### config.mk
export PLATFORM = asap7
export DESIGN_NAME = msrv32_dmem_arbiter
export DESIGN_NICKNAME = d
export VERILOG_FILES = /design/src/rtl/msrv32_dmem_arbiter.sv
export SDC_FILE = /design/constraint.sdc
export NUM_CORES = 1
export LEC_CHECK = 0
export BUFFER_PORTS_ARGS = -buffer_cell BUFx2_ASAP7_75t_R
export CAP_MARGIN = 10
export CORE_AREA = 2 2 16.4 16.6
export CORNER = TC
export CTS_BUF_LIST = BUFx2_ASAP7_75t_R BUFx4_ASAP7_75t_R BUFx8_ASAP7_75t_R
export DETAILED_ROUTE_END_ITERATION = 6
export DIE_AREA = 0 0 18.4 18.6
export GPL_TIMING_DRIVEN = 0
export PLACE_DENSITY = 0.79
export SYNTH_ARGS = -nofsm -noshare
export SYNTH_HDL_FRONTEND = slang
export SYNTH_SLANG_ARGS = --single-unit
### constraint.sdc
# times in ps, capacitances in fF
create_clock -name ms_riscv32_mp_clk_in -period 250 [get_ports ms_riscv32_mp_clk_in]
set_input_delay 25 -clock ms_riscv32_mp_clk_in [delete_from_list [all_inputs] [get_ports ms_riscv32_mp_clk_in]]
set_output_delay 25 -clock ms_riscv32_mp_clk_in [all_outputs]
set_load 10 [all_outputs]
### src/rtl/msrv32_dmem_arbiter.sv
// msrv32_dmem_arbiter: shares the single data-memory port among NREQ requesters.
// Requester 0 is the core load/store path. Higher indices are DMA and debug.
// Arbitration is round-robin. Each access runs as IDLE -> ACCESS -> RESP,
// or IDLE -> RESP when the access is misaligned.
// Store data is replicated across byte lanes and a byte write mask is generated.
// The raw 32-bit read word is returned; the load unit extracts and extends it.
//
// Optional feature macro: MSRV32_DMEM_TIMEOUT_EN.
// When defined, an access that sits in ACCESS for TIMEOUT_CYCLES cycles without
// ready is aborted and answered with err_out=1.
//
// Ports:
//   ms_riscv32_mp_clk_in     clock, rising edge
//   ms_riscv32_mp_rst_n_in   async active-low reset
//   req_in/we_in/addr_in/wdata_in/size_in   per-requester access (packed by index)
//   gnt_out     one-cycle accept pulse per requester
//   rvalid_out  one-cycle completion pulse per requester
//   rdata_out   raw memory word (valid with rvalid_out)
//   err_out     misaligned or timed-out access (valid with rvalid_out)
//   dmem_*      memory request/ready handshake
module msrv32_dmem_arbiter #(
    parameter int unsigned NREQ           = 2,
    parameter int unsigned TIMEOUT_CYCLES = 255
) (
    input  logic                ms_riscv32_mp_clk_in,
    input  logic                ms_riscv32_mp_rst_n_in,
    input  logic [NREQ-1:0]     req_in,
    input  logic [NREQ-1:0]     we_in,
    input  logic [32*NREQ-1:0]  addr_in,
    input  logic [32*NREQ-1:0]  wdata_in,
    input  logic [2*NREQ-1:0]   size_in,
    output logic [NREQ-1:0]     gnt_out,
    output logic [NREQ-1:0]     rvalid_out,
    output logic [31:0]         rdata_out,
    output logic                err_out,
    output logic                dmem_req_out,
    output logic                dmem_we_out,
    output logic [31:0]         dmem_addr_out,
    output logic [31:0]         dmem_wdata_out,
    output logic [3:0]          dmem_wmask_out,
    input  logic                dmem_ready_in,
    input  logic [31:0]         dmem_rdata_in
);

    localparam int unsigned PTR_W = (NREQ > 2) ? 2 : 1;

    typedef enum logic [1:0] {
        ST_IDLE   = 2'd0,
        ST_ACCESS = 2'd1,
        ST_RESP   = 2'd2
    } state_t;

    // Reject parameter values the design does not support.
    if (NREQ < 2 || NREQ > 4 || TIMEOUT_CYCLES < 1 || TIMEOUT_CYCLES > 65535) begin : g_param_check
        $error("msrv32_dmem_arbiter: unsupported NREQ or TIMEOUT_CYCLES");
    end

    state_t            state;
    logic [PTR_W-1:0]  rr_ptr;
    logic [PTR_W-1:0]  winner;

`ifdef MSRV32_DMEM_TIMEOUT_EN
    localparam int unsigned CNT_W = (TIMEOUT_CYCLES > 255) ? 16 : 8;
    logic [CNT_W-1:0]  tmo_cnt;
`endif

    logic              win_found_c;
    logic [PTR_W-1:0]  win_idx_c;
    logic              sel_we_c;
    logic [31:0]       sel_addr_c;
    logic [31:0]       sel_wdata_c;
    logic [1:0]        sel_size_c;
    logic              misaligned_c;
    logic [3:0]        mask_c;
    logic [31:0]       wdata_rep_c;

    // Round-robin pick: first set request scanning upward from rr_ptr, with wrap.
    always_comb begin
        win_found_c = 1'b0;
        win_idx_c   = '0;
        for (int unsigned off = 0; off < NREQ; off++) begin
            if (!win_found_c && req_in[(32'(rr_ptr) + off) % NREQ]) begin
                win_found_c = 1'b1;
                win_idx_c   = PTR_W'((32'(rr_ptr) + off) % NREQ);
            end
        end
    end

    // Winner's fields, misalignment detection, and lane formatting.
    always_comb begin
        sel_we_c    = we_in[win_idx_c];
        sel_addr_c  = addr_in[32'(win_idx_c)*32 +: 32];
        sel_wdata_c = wdata_in[32'(win_idx_c)*32 +: 32];
        sel_size_c  = size_in[32'(win_idx_c)*2 +: 2];

        misaligned_c = ((sel_size_c == 2'b01) && sel_addr_c[0]) ||
                       (sel_size_c[1] && (sel_addr_c[1:0] != 2'b00));

        mask_c      = 4'b1111;
        wdata_rep_c = sel_wdata_c;
        case (sel_size_c)
            2'b00: begin
                mask_c      = 4'b0001 << sel_addr_c[1:0];
                wdata_rep_c = {4{sel_wdata_c[7:0]}};
            end
            2'b01: begin
                mask_c      = 4'b0011 << {sel_addr_c[1], 1'b0};
                wdata_rep_c = {2{sel_wdata_c[15:0]}};
            end
            default: begin
                mask_c      = 4'b1111;
                wdata_rep_c = sel_wdata_c;
            end
        endcase
    end

    // Access sequencer; every output is a register.
    always_ff @(posedge ms_riscv32_mp_clk_in or negedge ms_riscv32_mp_rst_n_in) begin
        if (!ms_riscv32_mp_rst_n_in) begin
            state          <= ST_IDLE;
            rr_ptr         <= '0;
            winner         <= '0;
            gnt_out        <= '0;
            rvalid_out     <= '0;
            rdata_out      <= '0;
            err_out        <= 1'b0;
            dmem_req_out   <= 1'b0;
            dmem_we_out    <= 1'b0;
            dmem_addr_out  <= '0;
            dmem_wdata_out <= '0;
            dmem_wmask_out <= '0;
`ifdef MSRV32_DMEM_TIMEOUT_EN
            tmo_cnt        <= '0;
`endif
        end else begin
            gnt_out <= '0;
            case (state)
                ST_IDLE: begin
                    if (win_found_c) begin
                        gnt_out <= NREQ'(1) << win_idx_c;
                        winner  <= win_idx_c;
                        if (misaligned_c) begin
                            // No memory access; answer with an error.
                            rdata_out <= '0;
                            err_out   <= 1'b1;
                            state     <= ST_RESP;
                        end else begin
                            dmem_req_out   <= 1'b1;
                            dmem_we_out    <= sel_we_c;
                            dmem_addr_out  <= {sel_addr_c[31:2], 2'b00};
                            dmem_wdata_out <= wdata_rep_c;
                            dmem_wmask_out <= sel_we_c ? mask_c : 4'b0000;
                            state          <= ST_ACCESS;
`ifdef MSRV32_DMEM_TIMEOUT_EN
                            tmo_cnt        <= '0;
`endif
                        end
                    end
                end
                ST_ACCESS: begin
                    // Ready takes priority over a timeout in the same cycle.
                    if (dmem_ready_in) begin
                        dmem_req_out <= 1'b0;
                        rdata_out    <= dmem_we_out ? 32'd0 : dmem_rdata_in;
                        err_out      <= 1'b0;
                        rvalid_out   <= NREQ'(1) << winner;
                        state        <= ST_RESP;
                    end
`ifdef MSRV32_DMEM_TIMEOUT_EN
                    else if (32'(tmo_cnt) + 32'd1 >= TIMEOUT_CYCLES) begin
                        dmem_req_out <= 1'b0;
                        rdata_out    <= '0;
                        err_out      <= 1'b1;
                        rvalid_out   <= NREQ'(1) << winner;
                        state        <= ST_RESP;
                    end else begin
                        tmo_cnt <= tmo_cnt + CNT_W'(1);
                    end
`endif
                end
                ST_RESP: begin
                    // A misaligned access arrives here without a pulse yet; a memory access arrives with one.
                    if (rvalid_out == '0) begin
                        rvalid_out <= NREQ'(1) << winner;
                    end else begin
                        rvalid_out <= '0;
                        rr_ptr     <= (32'(winner) == NREQ - 1) ? '0 : winner + 1'b1;
                        state      <= ST_IDLE;
                    end
                end
                default: state <= ST_IDLE;
            endcase
        end
    end

endmodule
### asap7_excerpts/config.mk
# Excerpt of asap7/config.mk
# A value set with ?= is a default, which the design's own settings replace.
export DONT_USE_CELLS          = *x1p*_ASAP7* *xp*_ASAP7*
export DONT_USE_CELLS          += SDF* ICG*
export IO_PLACER_H             ?= M4
export IO_PLACER_V             ?= M5
export MIN_ROUTING_LAYER       ?= M2
export MIN_CLK_ROUTING_LAYER   ?= M4
export MAX_ROUTING_LAYER       ?= M7
### asap7_excerpts/tech.lef
# Excerpt of asap7/lef/asap7_tech_1x_201209.lef
LAYER M2
  TYPE ROUTING ;
  DIRECTION HORIZONTAL ;
  WIDTH 0.018 ;
  PITCH 0.045 0.036 ;
END M2
LAYER M3
  TYPE ROUTING ;
  DIRECTION VERTICAL ;
  PITCH 0.036 ;
  WIDTH 0.018 ;
END M3
LAYER M4
  TYPE ROUTING ;
  DIRECTION HORIZONTAL ;
  PITCH 0.048 ;
  WIDTH 0.024 ;
END M4
LAYER M5
  TYPE ROUTING ;
  DIRECTION VERTICAL ;
  PITCH 0.048 ;
  WIDTH 0.024 ;
END M5
LAYER M6
  TYPE ROUTING ;
  DIRECTION HORIZONTAL ;
  PITCH 0.064 ;
  WIDTH 0.032 ;
END M6
LAYER M7
  TYPE ROUTING ;
  DIRECTION VERTICAL ;
  PITCH 0.064 ;
  WIDTH 0.032 ;
  TYPE ROUTING ;
  DIRECTION VERTICAL ;
END M7
# Excerpt of asap7/lef/asap7sc7p5t_28_R_1x_220121a.lef
SITE asap7sc7p5t
  CLASS CORE ;
  SIZE 0.054 BY 0.270 ;
END asap7sc7p5t
### asap7_excerpts/setRC.tcl
# Excerpt of asap7/setRC.tcl
# kohm/um and fF/um, for estimates until the routed wires are extracted.
set_layer_rc -layer M2 -resistance 4.62311E-02 -capacitance 1.84542E-01
set_layer_rc -layer M3 -resistance 3.63251E-02 -capacitance 1.53955E-01
set_layer_rc -layer M4 -resistance 2.03083E-02 -capacitance 1.89434E-01
set_layer_rc -layer M5 -resistance 1.93005E-02 -capacitance 1.71593E-01
set_layer_rc -layer M6 -resistance 1.18619E-02 -capacitance 1.76146E-01
set_layer_rc -layer M7 -resistance 1.25311E-02 -capacitance 1.47030E-01
set_wire_rc -signal -resistance 3.23151E-02 -capacitance 1.73323E-01
set_wire_rc -clock -resistance 5.13971E-02 -capacitance 1.44549E-01
### asap7_excerpts/cells.lib
/* An excerpt, not the whole library; the values are those that the flow read. Cells: for some kinds
   of gate, the type with the most instances after synthesis of the first run. It also covers part
   of the worst setup path after layout of the first run. Delay tables are given for some arcs of
   that path, cut to the rows and columns near its slews and loads. Where several tables fit an
   arc's edges, the slowest sets its delay; tables that set no delay on this path are left out.
   Further tables are examples, with their first few index points only. Units and nominal
   conditions, the same in each file, are given once. Everything else is left out. */
/* asap7/lib/NLDM/asap7sc7p5t_AO_RVT_TT_nldm_211120.lib.gz */
library (asap7sc7p5t_AO_RVT_TT_nldm_211120) {
  delay_model : table_lookup;
  capacitive_load_unit (1,ff);
  leakage_power_unit : "1pW";
  time_unit : "1ps";
  voltage_unit : "1V";
  nom_temperature : 25;
  nom_voltage : 0.7;
  operating_conditions (PVT_0P7V_25C) {
    process : 1;
    temperature : 25;
    voltage : 0.7;
  }
  lu_table_template (delay_template_7x7_x1) {
    variable_1 : input_net_transition;
    variable_2 : total_output_net_capacitance;
  }
  power_lut_template (power_template_7x7_x1) {
    variable_1 : input_transition_time;
    variable_2 : total_output_net_capacitance;
  }
  cell (AO21x1_ASAP7_75t_R) {
    area : 0.08748;
    leakage_power () {
      value : 121.333;
    }
    pin (Y) {
      direction : output;
      function : "(A1 * A2) + (B)";
      internal_power () {
        related_pin : "B";
        when : "(!A1 * !A2)";
        rise_power (power_template_7x7_x1) {
          index_1 ("5, 10");
          index_2 ("0.72, 1.44, 2.88");
          values ( \
            "0.101072, 0.105126, 0.108445", \
            "0.096912, 0.100737, 0.104178" \
          );
        }
      }
    }
    pin (A1) {
      direction : input;
      capacitance : 0.556025;
      rise_capacitance : 0.556025;
      fall_capacitance : 0.547479;
    }
    pin (A2) {
      direction : input;
      capacitance : 0.57002;
      rise_capacitance : 0.57002;
      fall_capacitance : 0.56961;
    }
    pin (B) {
      direction : input;
      capacitance : 0.570737;
      rise_capacitance : 0.56451;
      fall_capacitance : 0.570737;
    }
  }
  cell (AOI22x1_ASAP7_75t_R) {
    area : 0.1458;
    pin (Y) {
      direction : output;
      function : "(!A1 * !B1) + (!A1 * !B2) + (!A2 * !B1) + (!A2 * !B2)";
      timing () {
        related_pin : "B2";
        timing_sense : negative_unate;
        timing_type : combinational;
        when : "(!A1 * A2 * B1)";
        cell_rise (delay_template_7x7_x1) {
          index_1 ("5, 10, 20");
          index_2 ("0.72, 1.44");
          values ( \
            "12.093, 14.985", \
            "13.3971, 16.3207", \
            "15.877, 18.8783" \
          );
        }
      }
    }
    pin (A1) {
      direction : input;
      capacitance : 1.07125;
      rise_capacitance : 1.07125;
      fall_capacitance : 1.05369;
    }
    pin (A2) {
      direction : input;
      capacitance : 1.20547;
      rise_capacitance : 1.20541;
      fall_capacitance : 1.20547;
    }
    pin (B1) {
      direction : input;
      capacitance : 0.977455;
      rise_capacitance : 0.977455;
      fall_capacitance : 0.976512;
    }
    pin (B2) {
      direction : input;
      capacitance : 1.12135;
      rise_capacitance : 1.10734;
      fall_capacitance : 1.12135;
    }
  }
}
/* asap7/lib/NLDM/asap7sc7p5t_INVBUF_RVT_TT_nldm_220122.lib.gz */
library (asap7sc7p5t_INVBUF_RVT_TT_nldm_211120) {
  cell (INVx1_ASAP7_75t_R) {
    area : 0.04374;
    leakage_power () {
      value : 51.1588;
    }
    pin (Y) {
      direction : output;
      function : "!A";
    }
    pin (A) {
      direction : input;
      capacitance : 0.619928;
      rise_capacitance : 0.619928;
      fall_capacitance : 0.619647;
    }
  }
}
/* asap7/lib/NLDM/asap7sc7p5t_SEQ_RVT_TT_nldm_220123.lib */
library (asap7sc7p5t_SEQ_RVT_TT_nldm_220123) {
  lu_table_template (delay_template_7x7) {
    variable_1 : input_net_transition;
    variable_2 : total_output_net_capacitance;
  }
  power_lut_template (passive_power_template_7x1) {
    variable_1 : input_transition_time;
  }
  cell (DFFASRHQNx1_ASAP7_75t_R) {
    area : 0.37908;
    leakage_power () {
      value : 288.555;
    }
    pin (QN) {
      direction : output;
      function : "IQN";
      timing () {
        related_pin : "CLK";
        timing_sense : non_unate;
        timing_type : rising_edge;
        cell_fall (delay_template_7x7) {
          index_1 ("20, 40, 80");
          index_2 ("1.44, 2.88, 5.76");
          values ( \
            "63.2169, 72.3062, 85.7377", \
            "68.8819, 77.9739, 91.4094", \
            "77.1001, 86.1947, 99.6339" \
          );
        }
      }
    }
    pin (CLK) {
      direction : input;
      capacitance : 0.462899;
      rise_capacitance : 0.462899;
      fall_capacitance : 0.461096;
      internal_power () {
        when : "(!D * !RESETN * !SETN * !QN)";
        rise_power (passive_power_template_7x1) {
          index_1 ("5, 10, 20");
          values ( \
            "0.267014, 0.264108, 0.259228" \
          );
        }
      }
    }
    pin (D) {
      direction : input;
      capacitance : 0.561679;
      rise_capacitance : 0.561679;
      fall_capacitance : 0.558755;
    }
    pin (RESETN) {
      direction : input;
      capacitance : 0.73979;
      rise_capacitance : 0.73979;
      fall_capacitance : 0.737324;
    }
    pin (SETN) {
      direction : input;
      capacitance : 1.07945;
      rise_capacitance : 1.07724;
      fall_capacitance : 1.07945;
    }
    ff (IQN,IQNN) {
      clear : "!SETN";
      clocked_on : "CLK";
      next_state : "!D";
      preset : "!RESETN";
    }
  }
}
/* asap7/lib/NLDM/asap7sc7p5t_SIMPLE_RVT_TT_nldm_211120.lib.gz */
library (asap7sc7p5t_SIMPLE_RVT_TT_nldm_211120) {
  lu_table_template (delay_template_7x7_x1) {
    variable_1 : input_net_transition;
    variable_2 : total_output_net_capacitance;
  }
  cell (AND2x4_ASAP7_75t_R) {
    area : 0.1458;
    pin (Y) {
      direction : output;
      function : "(A * B)";
      timing () {
        related_pin : "B";
        timing_sense : positive_unate;
        timing_type : combinational;
        cell_fall (delay_template_7x7_x1) {
          index_1 ("20, 40, 80, 160");
          index_2 ("2.88, 5.76, 11.52");
          values ( \
            "23.5853, 26.6441, 31.7598", \
            "29.9107, 33.0329, 38.357", \
            "38.7101, 42.114, 47.6299", \
            "51.1006, 54.7865, 60.7765" \
          );
        }
      }
    }
    pin (A) {
      direction : input;
      capacitance : 1.02282;
      rise_capacitance : 1.02282;
      fall_capacitance : 1.00014;
    }
    pin (B) {
      direction : input;
      capacitance : 0.986417;
      rise_capacitance : 0.98545;
      fall_capacitance : 0.986417;
    }
  }
  cell (OR4x1_ASAP7_75t_R) {
    area : 0.10206;
    pin (Y) {
      direction : output;
      function : "(A) + (B) + (C) + (D)";
      timing () {
        related_pin : "A";
        timing_sense : positive_unate;
        timing_type : combinational;
        cell_fall (delay_template_7x7_x1) {
          index_1 ("5, 10, 20");
          index_2 ("1.44, 2.88, 5.76");
          values ( \
            "35.8419, 42.4204, 53.4668", \
            "36.6141, 43.2247, 54.2586", \
            "38.9533, 45.5377, 56.5837" \
          );
        }
      }
    }
    pin (A) {
      direction : input;
      capacitance : 0.596175;
      rise_capacitance : 0.596175;
      fall_capacitance : 0.592498;
    }
    pin (B) {
      direction : input;
      capacitance : 0.551855;
      rise_capacitance : 0.541074;
      fall_capacitance : 0.551855;
    }
    pin (C) {
      direction : input;
      capacitance : 0.547777;
      rise_capacitance : 0.537029;
      fall_capacitance : 0.547777;
    }
    pin (D) {
      direction : input;
      capacitance : 0.567232;
      rise_capacitance : 0.554792;
      fall_capacitance : 0.567232;
    }
  }
}
**Word-level counts from Yosys, hierarchy flattened**

Cells that the tools add are included.

- Add/sub/neg operators: 2
- Order comparisons: 3
- Equal/unequal tests: 8
- Shift-type cells: 7
- Mux-type cells: 36
- Bitwise operators: 2
- Reduce and logical (&&, ||, !) cells: 18

Operator list:

| operator | number |
|---|---|
| 2-to-1 mux 32 bit | 4 |
| one-hot mux 32 bit (2 select lines) | 2 |
| indexed part select 64 x 7 -> 32 bit | 2 |
| 2-to-1 mux 1 bit | 16 |
| 2-to-1 mux 2 bit | 8 |
| inequality test 2 bit (second input constant) | 5 |
| one-hot mux 4 bit (2 select lines) | 1 |
| AND reduction 4 bit | 2 |
| zero test 2 bit | 3 |
| < comparator 1 x 2 -> 1 bit (second input constant) | 3 |
| one-hot mux 2 bit (3 select lines) | 1 |
| AND reduction 2 bit | 3 |
| AND reduction 3 bit | 2 |
| nonzero test 2 bit | 3 |
| == test 2 x 1 -> 1 bit (second input constant) | 2 |
| 2-to-1 mux 4 bit | 1 |
| one-hot mux 1 bit (2 select lines) | 2 |
| one-hot mux 2 bit (2 select lines) | 1 |
| indexed part select 4 x 3 -> 2 bit | 1 |
| << shifter 1 x 1 -> 2 bit (first input constant) | 2 |
| << shifter 1 x 2 -> 4 bit (first input constant) | 1 |
| << shifter 2 x 2 -> 4 bit (first input constant) | 1 |
| logical AND 1 bit | 3 |
| adder 1 bit (second input constant) | 2 |
| 4 further kinds | 5 |

- Register bits: 109
- Input port bits: 171
- Output and inout bits: 107
- Logic and storage cells: 88

**Logic depth before layout (Yosys ltp)**

Gate-level depths: netlist of the first run.

- Depth after elaboration: 13
- Mapped depth: 8
- Mapped depth without buffers: 5

**Worst setup path after synthesis of the first run**

OpenSTA, ideal clock, no wires.

- Path kind: reg2reg
- Start point: register rr_ptr
- End point: register dmem_wdata_out[24]
- Arrival time: 253.8 ps
- Required time: 221.5 ps
- Slack: -32.4 ps
- Stages on the path, launching flop included: 8
- Path buffers: 2
- Clock period less this slack: 282.4 ps
- Cell sequence: DFFASRHQNx1 -> AND2x4 -> OR4x1 -> AND2x4 -> BUFx12f -> BUFx12f -> OA211x2 -> AOI22x1

- Cells in the longest elaborated chain, start to end: 12
- Elaborated cells between the ends (all ways): 23
- Classes of those cells: 1 x add/sub; 1 x eq/ne; 3 x shift; 9 x mux; 1 x bitwise; 8 x reduce/logical

Ends and longest elaborated chain:

| item | RTL line | source |
|---|---|---|
| from (decl) | 59 | `logic [PTR_W-1:0] rr_ptr;` |
| from (signal assigned) | 187 | `rr_ptr <= (32'(winner) == NREQ - 1) ? '0 : winner + 1'b1;` |
| 2-to-1 mux 1 bit (implied by the code) (2 in a row) | 82 | `if (!win_found_c && req_in[(32'(rr_ptr) + off) % NREQ]) begin` |
| 2-to-1 mux 1 bit | 82 |  |
| zero test 1 bit | 82 |  |
| logical AND 1 bit | 82 |  |
| 2-to-1 mux 1 bit | 82 |  |
| indexed part select 64 x 7 -> 32 bit / indexed part select 4 x 3 -> 2 bit (equally long branches) | 92, 94 |  |
| nonzero test 2 bit / == test 2 x 1 -> 1 bit (equally long branches) | 97, 96, 101 |  |
| logical AND 1 bit (on tied branches) | 97, 96 |  |
| logical OR 1 bit | 96 | `misaligned_c = ((sel_size_c == 2'b01) && sel_addr_c[0]) \|\|` |
| NOT 1 bit (no line) | - |  |
| AND reduction 3 bit (no line) | - |  |
| to (signal assigned) | 151 | `dmem_wdata_out <= wdata_rep_c;` |
| to (decl) | 39 | `output logic [31:0] dmem_wdata_out,` |

Several ways; a longest one is shown, not always the timed one. The select of a mux whose other input is x is not followed.
A chain may end at the register's enable or synchronous reset.

**Worst setup path after layout of the first run**

- Start point: register rr_ptr
- End point: register dmem_wdata_out[25]

The elaborated chain is that of the path after synthesis.

**Cells and area after synthesis of the first run, for the excerpt's cell types**

Instances and area:

| library cell | number | total area (µm²) |
|---|---|---|
| INVx1 | 122 | 5.336 |
| AO21x1 | 110 | 9.623 |
| DFFASRHQNx1 | 109 | 41.320 |
| AOI22x1 | 8 | 1.166 |
| AND2x4 | 3 | 0.437 |
| OR4x1 | 2 | 0.204 |
| types not in the excerpt (27) | 344 | 36.887 |
| all cells | 698 | 94.974 |

**Cell delays on the worst setup path of the routed design of the first run**

Loads are pin plus wire capacitance. Wire resistance can move a delay away from a plain table lookup.

- Path kind: reg2reg
- Launch clock arrival: 69.0 ps

Arcs:

| library cell | arc | transitions | wire delay to the input (ps) | input transition (ps) | fanout | load (fF) | cell delay (ps) | arrival at the output (ps) |
|---|---|---|---|---|---|---|---|---|
| DFFASRHQNx1 | CLK->QN | rise->fall | 0.0 | 33.0 | 3 | 3.63 | 79.4 | 148.4 |
| AND2x4 | B->Y | fall->fall | 0.2 | 44.0 | 4 | 3.57 | 31.4 | 180.0 |
| OR4x1 | A->Y | fall->fall | 0.3 | 12.1 | 2 | 1.85 | 38.9 | 219.2 |
| AND2x4 | B->Y | fall->fall | 0.2 | 22.5 | 4 | 7.50 | 28.7 | 248.1 |
| BUFx12f | A->Y | fall->fall | 0.5 | 18.2 | 5 | 7.56 | 21.2 | 269.8 |
| BUFx12f | A->Y | fall->fall | 1.3 | 11.2 | 5 | 3.64 | 17.6 | 288.7 |
| OA211x2 | B->Y | fall->fall | 0.3 | 7.2 | 1 | 1.49 | 35.9 | 324.9 |
| AOI22x1 | B2->Y | fall->rise | 0.2 | 15.5 | 1 | 0.98 | 15.8 | 340.9 |

- Arrival time: 341.0 ps
- Required time: 299.4 ps
- Slack: -41.7 ps

==> results.tsv, run 1 <==
stage	metric	value	unit
job	Max Cap Violations	0	
yosys	Post-synth ARST share	1.00	
floorplan	num ports	278	
critical_path	crit path launch type	register	
place	I/O Buffers	274	
finish	Final Cell Area	142	µm²
yosys	Synth Flop Type	DFFASRHQNx1	
clock_tree	CTS max path bufs	2	
status	failing checks	negative setup slack	
sta	fmax	3.43	GHz
sta	Final Max Slew Viols	0	
floorplan	die area	342	µm²
clock_tree	# clock sinks	109	
drt	DRT iter0 DRCs	241	
sta	Period Utilization, post-route	1.17	
global_routing	number of global-route vias before repair	8339	
finish	Inserted Diodes	0	
drt	WL final	3250	µm
sta	final hold vios	0	
finish	Core Util, Final	0.692	
finish	synthesis-to-layout area growth	49.3	%
yosys	Synth cell types	33	
critical_path	Crit Path Class	reg -> reg	
critical_path	Crit. End Element	register	
sta	RSZ-0062 raised after global routing	true	
clock_tree	insertion delay to the later sink of the worst-skew pair	69	ps
drt	ANT nets after route	0	
drt	vias	9249	
critical_path	arrival time at the worst endpoint	341	ps
floorplan	Die Y	18.6	µm
sta	post-layout min period	292	ps
critical_path	critical path peak fanout	5	
global_routing	largest net degree at the start of global routing	40	
yosys	cell area after synthesis	95.0	µm²
place	worst slack at placement	-49.3	ps
drt	M3 WL	1460	µm
drt	mean number of vias per cell	6.82	
power_and_ir_drop	worst vdd rail ir drop	6660	µV
yosys	cell with the most instances after synthesis	INVx1	
drt	DR WL/cell	2.39	µm
sta	worst rel slew slack	0.385	
power_and_ir_drop	switch share	0.516	
power_and_ir_drop	Comb pwr share	0.661	
drt	Residual DRC	0	
sta	Finish-stage setup viols	103	
place	Placed Area	124	µm²
yosys	Syn Area/Cell	0.136	µm²
power_and_ir_drop	pwr/cell area	24900	nW/µm²
power_and_ir_drop	P_sw	1.82	mW
floorplan	CORE AREA	205	µm²
clock_tree	TritonCTS buffer count	9	
hold_path	HP Class	in -> reg	
drt	M4 WL	508	µm
floorplan	initial core utilization	0.464	
floorplan	die width	18.4	µm
power_and_ir_drop	part of the power in registers	0.257	
sta	setup ws final	-41.7	ps
finish	ratio of cells with drive above 1 in the final layout	0.475	
drt	DRT M2 WL	1030	µm
drt	router iterations before antenna repair	4	
clock_tree	CTS root buffer	BUFx4	
place	gpl congestion	0.586	
power_and_ir_drop	Overall Power	3.54	mW
critical_path	WP data required	299	ps
power_and_ir_drop	Clock power frac	0.082	
power_and_ir_drop	leak pwr	109	nW
clock_tree	CTS clk-pin slew, worst paths	34	ps
global_routing	GRT Total Usage	0.110	
global_routing	total grt overflow	0	
clock_tree	H-tree depth	3	
yosys	Post-Syn Instances	698	
power_and_ir_drop	Int Pwr	1.71	mW
yosys	cell types occupying the most area after synthesis	DFFASRHQNx1 44%, AO21x1 10%, AND3x1 9.6%	
clock_tree	CTS tree	done	
global_routing	first-pass GRT wire length	4750	µm
yosys	synth warn	1	
yosys	top cells by count, synth	122 x INVx1, 110 x AO21x1, 109 x DFFASRHQNx1, 104 x AND3x1, 36 x BUFx2	
yosys	sequential-to-total area share from yosys stat	0.435	
place	dpl hpwl	2430	µm
floorplan	row cnt	53	
yosys	Synth area leader	DFFASRHQNx1	
sta	worst clock skew	5.23	ps
sta	Worst-Margin Slew	197	ps
yosys	Synth top area share	0.435	
yosys	flops & latches, synth	109	
status	status	finished, violations left	
finish	nets	1417	
-- logic make-up after synthesis --
group / share of synthesized area
AND/OR/NAND/NOR: 0.143
flip-flops: 0.435
buffers and inverters: 0.112
AO/OA/AOI/OAI: 0.309
other: 0.000921
-- critical path, stage by stage, from the launching register on --
cell and delay (ps):
DFFASRHQNx1 79, AND2x4 31, OR4x1 39, AND2x4 29, BUFx12f 21, BUFx12f 18
OA211x2 36, AOI22x1 16
-- final cells by class --
cell class	count	area (µm²)
Buffer	57	7.38
Clock buffer	10	1.09
Clock inverter	6	0.846
Fill cell	1060	63.0
Inverter	123	5.42
Multi-Input combinational cell	404	44.3
Sequential cell	109	41.3
Tap cell	106	3.09
Tie cell	111	4.86
Timing Repair Buffer	431	33.5
-- timing repair --
item,in CTS,in global routing
resized for setup,76,11
setup buffers,17,8
endpoints found under the hold margin,90,23
setup endpoints to repair,103,104
pin swaps,40,12
cloned,10,1
hold buffers,97,23
-- path summary, 6_finish.rpt --
check,end,cells past startpoint,slack [ps],start
setup / recovery,dmem_wdata_out[25],7,-42,rr_ptr
hold / removal,dmem_addr_out[21],4,2,addr_in[21]
setup reg to reg,dmem_wdata_out[25],7,-42,rr_ptr
hold reg to reg,dmem_wmask_out[0],1,55,dmem_wmask_out[0]
max in group asynchronous,dmem_we_out,5,152,ms_riscv32_mp_rst_n_in
min in group asynchronous,dmem_addr_out[22],5,9,ms_riscv32_mp_rst_n_in
-- power groups by stage --
stage          Clock [mW]  Combinational, mW  Sequential (mW)
2_1_floorplan           0               1.71            0.911
3_5_place_dp            0               2.16            0.927
3_3_place_gp            0               2.15            0.923
5_1_grt             0.305               2.41            0.920
6_report            0.289               2.34            0.910
4_1_cts             0.292               2.31            0.909
-- sequential cells by signal (all words and copies together), names as in the netlist --
name,flops
rr_ptr,1
rvalid_out,2
err_out,1
dmem_req_out,1
dmem_addr_out,30
winner,1
dmem_we_out,1
rdata_out,32
gnt_out,2
state,2
dmem_wdata_out,32
dmem_wmask_out,4
-- routing by layer --
layer,part of all wire,GRT usage
M7,0,0
M2,0.32,0.229
M5,0.076,0.0464
M6,0,0
M4,0.16,0.0577
M3,0.45,0.207
-- through the flow --
stage | TNS, ps | hold slack [ps] | cells
floorplan | -1549 | 3.84 | 807
global placement | -3291 | 50.2 | 1187
detailed placement | -3342 | 44.4 | 1189
CTS | -3010 | 0.0196 | 1328
global route | -3747 | -0.170 | 1357
finish | -3055 | 1.89 | 1357
-- layout by cell type, fill, tap and decap left out, types with 11 or more instances in the layout --
master         n
AND3x1        96
TIEHIx1      109
AOI21x1       30
OAI21x1       12
INVx1        122
NOR2x1        13
AO22x2        26
OA21x2        22
AO21x1       110
BUFx2        414
BUFx6f        33
BUFx3         26
AND4x1        11
DFFASRHQNx1  109
No activity file was read; power rests on OpenSTA's default activity.
==> run 2: changes to the inputs <==
==> constraint.sdc (replaced) <==
# times in ps, capacitances in fF
create_clock -name ms_riscv32_mp_clk_in -period 250 [get_ports ms_riscv32_mp_clk_in]
set_input_delay 12.5 -clock ms_riscv32_mp_clk_in [delete_from_list [all_inputs] [get_ports ms_riscv32_mp_clk_in]]
set_output_delay 12.5 -clock ms_riscv32_mp_clk_in [all_outputs]
set_load 10 [all_outputs]
==> results.tsv, run 2 (synthesized netlist as in run 1, its figures left out) <==
stage	metric	value	unit	change
finish	Core Util, Final	0.721		was 0.692
power_and_ir_drop	Overall Power	3.57	mW	was 3.54 mW
floorplan	CORE AREA	205	µm²	unchanged
drt	ANT nets after route	0		unchanged
global_routing	total grt overflow	0		unchanged
floorplan	Die Y	18.6	µm	unchanged
sta	Period Utilization, post-route	1.17		about the same
sta	final hold vios	0		unchanged
critical_path	crit path launch type	register		unchanged
drt	DRT iter0 DRCs	300		was 241
global_routing	largest net degree at the start of global routing	40		unchanged
power_and_ir_drop	switch share	0.515		was 0.516
sta	Worst-Margin Slew	186	ps	was 197 ps
sta	Finish-stage setup viols	103		unchanged
finish	largest registers	dmem_wdata_out x32, rdata_out x32, dmem_addr_out x30		unchanged
critical_path	arrival time at the worst endpoint	342	ps	was 341 ps
global_routing	number of global-route vias before repair	8867		was 8339
drt	WL final	3380	µm	was 3250 µm
sta	RSZ-0062 raised after global routing	true		unchanged
sta	setup ws final	-42.4	ps	was -41.7 ps
finish	nets	1497		was 1417
clock_tree	CTS tree	done		unchanged
hold_path	Worst Hold Launch	addr_in[50]		was addr_in[21]
clock_tree	TritonCTS buffer count	9		unchanged
critical_path	Crit. End Element	register		unchanged
critical_path	critical path peak fanout	5		unchanged
sta	setup TNS	-3114	ps	was -3055 ps
place	I/O Buffers	274		unchanged
sta	worst rel slew slack	0.420		was 0.385
floorplan	row cnt	53		unchanged
critical_path	worst r2r path cells	7		unchanged
clock_tree	insertion delay to the later sink of the worst-skew pair	69	ps	about the same
power_and_ir_drop	Int Pwr	1.73	mW	was 1.71 mW
place	worst slack at placement	-49.3	ps	unchanged
drt	Residual DRC	0		unchanged
status	status	finished, violations left		unchanged
critical_path	WP data required	299	ps	about the same
finish	commonest non-fill, non-tap cell in the layout	BUFx2		unchanged
critical_path	r2r startpoint	rr_ptr		unchanged
drt	M4 WL	509	µm	was 508 µm
clock_tree	H-tree depth	3		unchanged
power_and_ir_drop	Clock power frac	0.081		was 0.082
clock_tree	CTS clk-pin slew, worst paths	34	ps	about the same
global_routing	GRT Total Usage	0.114		was 0.110
floorplan	num ports	278		unchanged
sta	fmax	3.42	GHz	was 3.43 GHz
status	failing checks	negative setup slack		unchanged
sta	worst clock skew	5.77	ps	was 5.23 ps
floorplan	die area	342	µm²	unchanged
floorplan	initial core utilization	0.464		unchanged
critical_path	crit path from	rr_ptr		unchanged
clock_tree	# clock sinks	109		unchanged
drt	M3 WL	1550	µm	was 1460 µm
hold_path	WHS Path Cells	5		was 4
drt	DRT M2 WL	1070	µm	was 1030 µm
floorplan	die width	18.4	µm	unchanged
finish	most frequent cells in the layout	494 x BUFx2, 122 x INVx1, 110 x AO21x1		was 414 x BUFx2, 122 x INVx1, 110 x AO21x1
drt	vias	9708		was 9249
place	gpl congestion	0.586		unchanged
sta	WHS	2.21	ps	was 1.89 ps
power_and_ir_drop	pwr/cell area	24200	nW/µm²	was 24900 nW/µm²
drt	mean number of vias per cell	6.76		was 6.82
finish	synthesis-to-layout area growth	55.4	%	was 49.3%
power_and_ir_drop	P_sw	1.84	mW	was 1.82 mW
finish	Inserted Diodes	0		unchanged
sta	Final Max Slew Viols	0		unchanged
place	dpl hpwl	2430	µm	unchanged
power_and_ir_drop	part of the power in registers	0.255		was 0.257
clock_tree	CTS max path bufs	2		unchanged
global_routing	first-pass GRT wire length	4980	µm	was 4750 µm
sta	post-layout min period	292	ps	about the same
power_and_ir_drop	worst vdd rail ir drop	7960	µV	was 6660 µV
clock_tree	CTS root buffer	BUFx4		unchanged
drt	DR WL/cell	2.35	µm	was 2.39 µm
drt	router iterations before antenna repair	4		unchanged
power_and_ir_drop	leak pwr	115	nW	was 109 nW
critical_path	Crit Path Class	reg -> reg		unchanged
finish	ratio of cells with drive above 1 in the final layout	0.506		was 0.475
job	Max Cap Violations	0		unchanged
power_and_ir_drop	Comb pwr share	0.663		was 0.661
hold_path	HP Class	in -> reg		unchanged
==> run 2: layout make-up <==
cell class / instances / area, µm²
buffer: 57 / 7.38
tie: 111 / 4.86
clock buffer: 10 / 1.09
clock inverter: 6 / 0.846
sequential: 109 / 41.3
multi-input combinational: 404 / 44.3
fill: 980 / 57.2
tap: 106 / 3.09
inverter: 123 / 5.42
timing repair buffer: 511 / 39.3
==> run 2: path summary, 6_finish.rpt <==
check                                endpoint  slack, ps
max in group asynchronous       rdata_out[20]        153
setup / recovery           dmem_wdata_out[25]        -42
hold reg to reg             dmem_wmask_out[0]         55
setup reg to reg           dmem_wdata_out[25]        -42
min in group asynchronous   dmem_addr_out[22]         15
hold / removal              dmem_addr_out[18]          2
==> run 2: timing repair <==
action	CTS	global route
hold buffers	191	9
cloned	10	1
endpoints found under the hold margin	135	10
endpoints found under the setup margin	103	104
setup buffers	17	8
pin swaps	40	13
resized for setup	76	11
==> run 2: critical path, cell delays in order, from the launching register on <==
cell and delay, ps:
DFFASRHQNx1 79, AND2x4 31, OR4x1 39, AND2x4 29, BUFx12f 21, BUFx12f 18
OA211x2 36, AOI22x1 16
==> run 2: power groups by stage <==
stage / Combinational (mW) / Sequential (mW) / Clock [mW]
2_1_floorplan: 1.71 / 0.911 / 0
3_3_place_gp: 2.15 / 0.923 / 0
3_5_place_dp: 2.16 / 0.927 / 0
4_1_cts: 2.33 / 0.909 / 0.292
5_1_grt: 2.44 / 0.921 / 0.304
6_report: 2.37 / 0.911 / 0.289
==> run 2: per-stage QoR <==
stage               area (µm²)  std cells
global route               148       1437
finish                     148       1437
global placement           124       1187
floorplan                  100        807
detailed placement         124       1189
CTS                        146       1422
==> run 2: per-layer routing <==
| metal | part of all wire | global-route usage | vias to the layer above |
|---|---|---|---|
| M7 | 0.0018 | 0.00165 | - |
| M5 | 0.072 | 0.0474 | 4 |
| M1 | - | - | 3542 |
| M4 | 0.15 | 0.0516 | 175 |
| M6 | 0 | 0 | 2 |
| M2 | 0.32 | 0.238 | 5069 |
| M3 | 0.46 | 0.223 | 916 |
==> run 3: changes to the inputs <==
--- a/config.mk
+++ b/config.mk
@@ -13,7 +13,7 @@
 export DETAILED_ROUTE_END_ITERATION = 6
 export DIE_AREA = 0 0 18.4 18.6
 export GPL_TIMING_DRIVEN = 0
-export PLACE_DENSITY = 0.79
+export PLACE_DENSITY = 0.81
 export SYNTH_ARGS = -nofsm -noshare
 export SYNTH_HDL_FRONTEND = slang
 export SYNTH_SLANG_ARGS = --single-unit
==> constraint.sdc (replaced) <==
# times in ps, capacitances in fF
create_clock -name ms_riscv32_mp_clk_in -period 260 [get_ports ms_riscv32_mp_clk_in]
set_input_delay 13 -clock ms_riscv32_mp_clk_in [delete_from_list [all_inputs] [get_ports ms_riscv32_mp_clk_in]]
set_output_delay 13 -clock ms_riscv32_mp_clk_in [all_outputs]
set_load 10 [all_outputs]
==> results.tsv, run 3 (synthesized netlist as in run 1, its figures left out) <==
stage	metric	value	unit	change
sta	final hold vios	0		unchanged
place	Placed Instances	1189		unchanged
place	worst slack at placement	-42.0	ps	was -49.3 ps
floorplan	num ports	278		unchanged
finish	final std cells w/o fill	1438		was 1437
power_and_ir_drop	worst vdd rail ir drop	6850	µV	was 7960 µV
clock_tree	insertion delay to the later sink of the worst-skew pair	69	ps	about the same
power_and_ir_drop	Overall Power	3.44	mW	was 3.57 mW
sta	worst clock skew	5.35	ps	was 5.77 ps
job	Max Cap Violations	0		unchanged
drt	ANT nets after route	0		unchanged
clock_tree	TritonCTS buffer count	9		unchanged
critical_path	Crit. End Element	register		unchanged
finish	largest registers	dmem_wdata_out x32, rdata_out x32, dmem_addr_out x30		unchanged
critical_path	CP peak stage delay	80	ps	was 79 ps
sta	RSZ-0062 raised after global routing	true		unchanged
critical_path	critical path peak fanout	7		was 5
clock_tree	CTS tree	done		unchanged
finish	commonest non-fill, non-tap cell in the layout	BUFx2		unchanged
sta	post-layout min period	293	ps	was 292 ps
floorplan	die area	342	µm²	unchanged
global_routing	number of global-route vias before repair	8863		was 8867
place	gpl congestion	0.612		was 0.586
finish	ratio of cells with drive above 1 in the final layout	0.508		was 0.506
sta	fmax	3.42	GHz	about the same
critical_path	WP data required	310	ps	was 299 ps
status	status	finished, violations left		unchanged
sta	Period Utilization, post-route	1.13		was 1.17
floorplan	CORE AREA	205	µm²	unchanged
power_and_ir_drop	pwr/cell area	23300	nW/µm²	was 24200 nW/µm²
floorplan	Die Y	18.6	µm	unchanged
global_routing	largest net degree at the start of global routing	42		was 40
drt	M3 WL	1640	µm	was 1550 µm
clock_tree	CTS root buffer	BUFx4		unchanged
drt	DR WL/cell	2.41	µm	was 2.35 µm
finish	synthesis-to-layout area growth	55.5	%	was 55.4%
status	failing checks	negative setup slack		unchanged
place	dpl hpwl	2480	µm	was 2430 µm
drt	M4 WL	548	µm	was 509 µm
drt	router iterations before antenna repair	4		unchanged
global_routing	total grt overflow	0		unchanged
global_routing	first-pass GRT wire length	5050	µm	was 4980 µm
critical_path	crit path launch type	register		unchanged
critical_path	CP max-delay cell	DFFASRHQNx1		unchanged
critical_path	critical path cell sequence	AND2x4, OR4x1, AND2x4, BUFx12f, BUFx12f, OA211x2, AOI22x1		unchanged
drt	Residual DRC	0		unchanged
floorplan	die width	18.4	µm	unchanged
critical_path	arrival time at the worst endpoint	343	ps	was 342 ps
drt	vias	9785		was 9708
sta	setup TNS	-2130	ps	was -3114 ps
finish	most frequent cells in the layout	499 x BUFx2, 122 x INVx1, 110 x AO21x1		was 494 x BUFx2, 122 x INVx1, 110 x AO21x1
finish	nets	1498		was 1497
clock_tree	H-tree depth	3		unchanged
finish	Inserted Diodes	0		unchanged
sta	worst rel slew slack	0.435		was 0.420
drt	DRT iter0 DRCs	326		was 300
sta	Worst-Margin Slew	181	ps	was 186 ps
clock_tree	# clock sinks	109		unchanged
drt	mean number of vias per cell	6.80		was 6.76
sta	setup ws final	-32.6	ps	was -42.4 ps
clock_tree	CTS max path bufs	2		unchanged
critical_path	Crit Path Class	reg -> reg		unchanged
floorplan	row cnt	53		unchanged
global_routing	GRT Total Usage	0.116		was 0.114
clock_tree	CTS clk-pin slew, worst paths	33	ps	was 34 ps
place	I/O Buffers	274		unchanged
floorplan	initial core utilization	0.464		unchanged
sta	Final Max Slew Viols	0		unchanged
drt	DRT M2 WL	1070	µm	unchanged
sta	Finish-stage setup viols	102		was 103
hold_path	HP Class	in -> reg		unchanged
drt	WL final	3470	µm	was 3380 µm
power_and_ir_drop	leak pwr	115	nW	about the same
-- run 3: what timing repair did --
action / CTS / global route
gates cloned: 9 / 3
setup endpoints to repair: 103 / 103
pin swaps: 70 / 23
setup buffers: 18 / 2
hold buffers: 192 / 12
resized for setup: 68 / 28
endpoints found under the hold margin: 132 / 12
-- run 3: layer usage --
metal | share of wire | GRT usage | vias up
M1 | - | - | 3546
M2 | 0.31 | 0.238 | 5075
M3 | 0.47 | 0.233 | 980
M4 | 0.16 | 0.0550 | 180
M5 | 0.061 | 0.0418 | 2
M6 | 0 | 0 | 2
M7 | 0 | 0 | -
-- run 3: metrics by stage --
step	util	cell area (µm²)	hold WS, ps
3_5_place_dp	0.607	124	31.7
6_report	0.721	148	3.04
4_1_cts	0.712	146	0.429
2_1_floorplan	-	100	-8.16
5_1_grt	0.721	148	0.723
3_3_place_gp	0.603	123	38.2
-- run 3: critical path: cells and delay by family, from the launching register on --
family                 cells  cell delay (ps)
buffers and inverters      2               41
AO/OA/AOI/OAI              2               51
AND/OR/NAND/NOR            3               99
flip-flops                 1               80
-- run 3: power by group --
group	internal, mW	switching, mW	total (mW)
clock network	0.0831	0.184	0.268
logic	0.810	1.49	2.30
registers	0.770	0.106	0.876
-- run 3: path summary, 6_finish.rpt --
| kind | from | to | slack [ps] | depth (start not counted) |
|---|---|---|---|---|
| hold / removal | addr_in[54] | dmem_addr_out[22] | 3 | 5 |
| hold reg to reg | dmem_wdata_out[26] | dmem_wdata_out[26] | 56 | 1 |
| setup reg to reg | rr_ptr | dmem_wdata_out[25] | -33 | 7 |
| max in group asynchronous | ms_riscv32_mp_rst_n_in | rdata_out[31] | 168 | 7 |
| setup / recovery | rr_ptr | dmem_wdata_out[25] | -33 | 7 |
| min in group asynchronous | ms_riscv32_mp_rst_n_in | dmem_addr_out[23] | 14 | 6 |
-- run 3: final cells by class --
cell class | instances | area [µm²]
repair buffers | 510 | 39.7
clock inverters | 6 | 1.04
multi-input cells | 405 | 44.0
tie cells | 111 | 4.86
flip-flops and latches | 109 | 41.3
inverters | 123 | 5.42
plain buffers | 58 | 7.32
well taps | 106 | 3.09
clock buffers | 10 | 0.991
fillers | 962 | 57.1
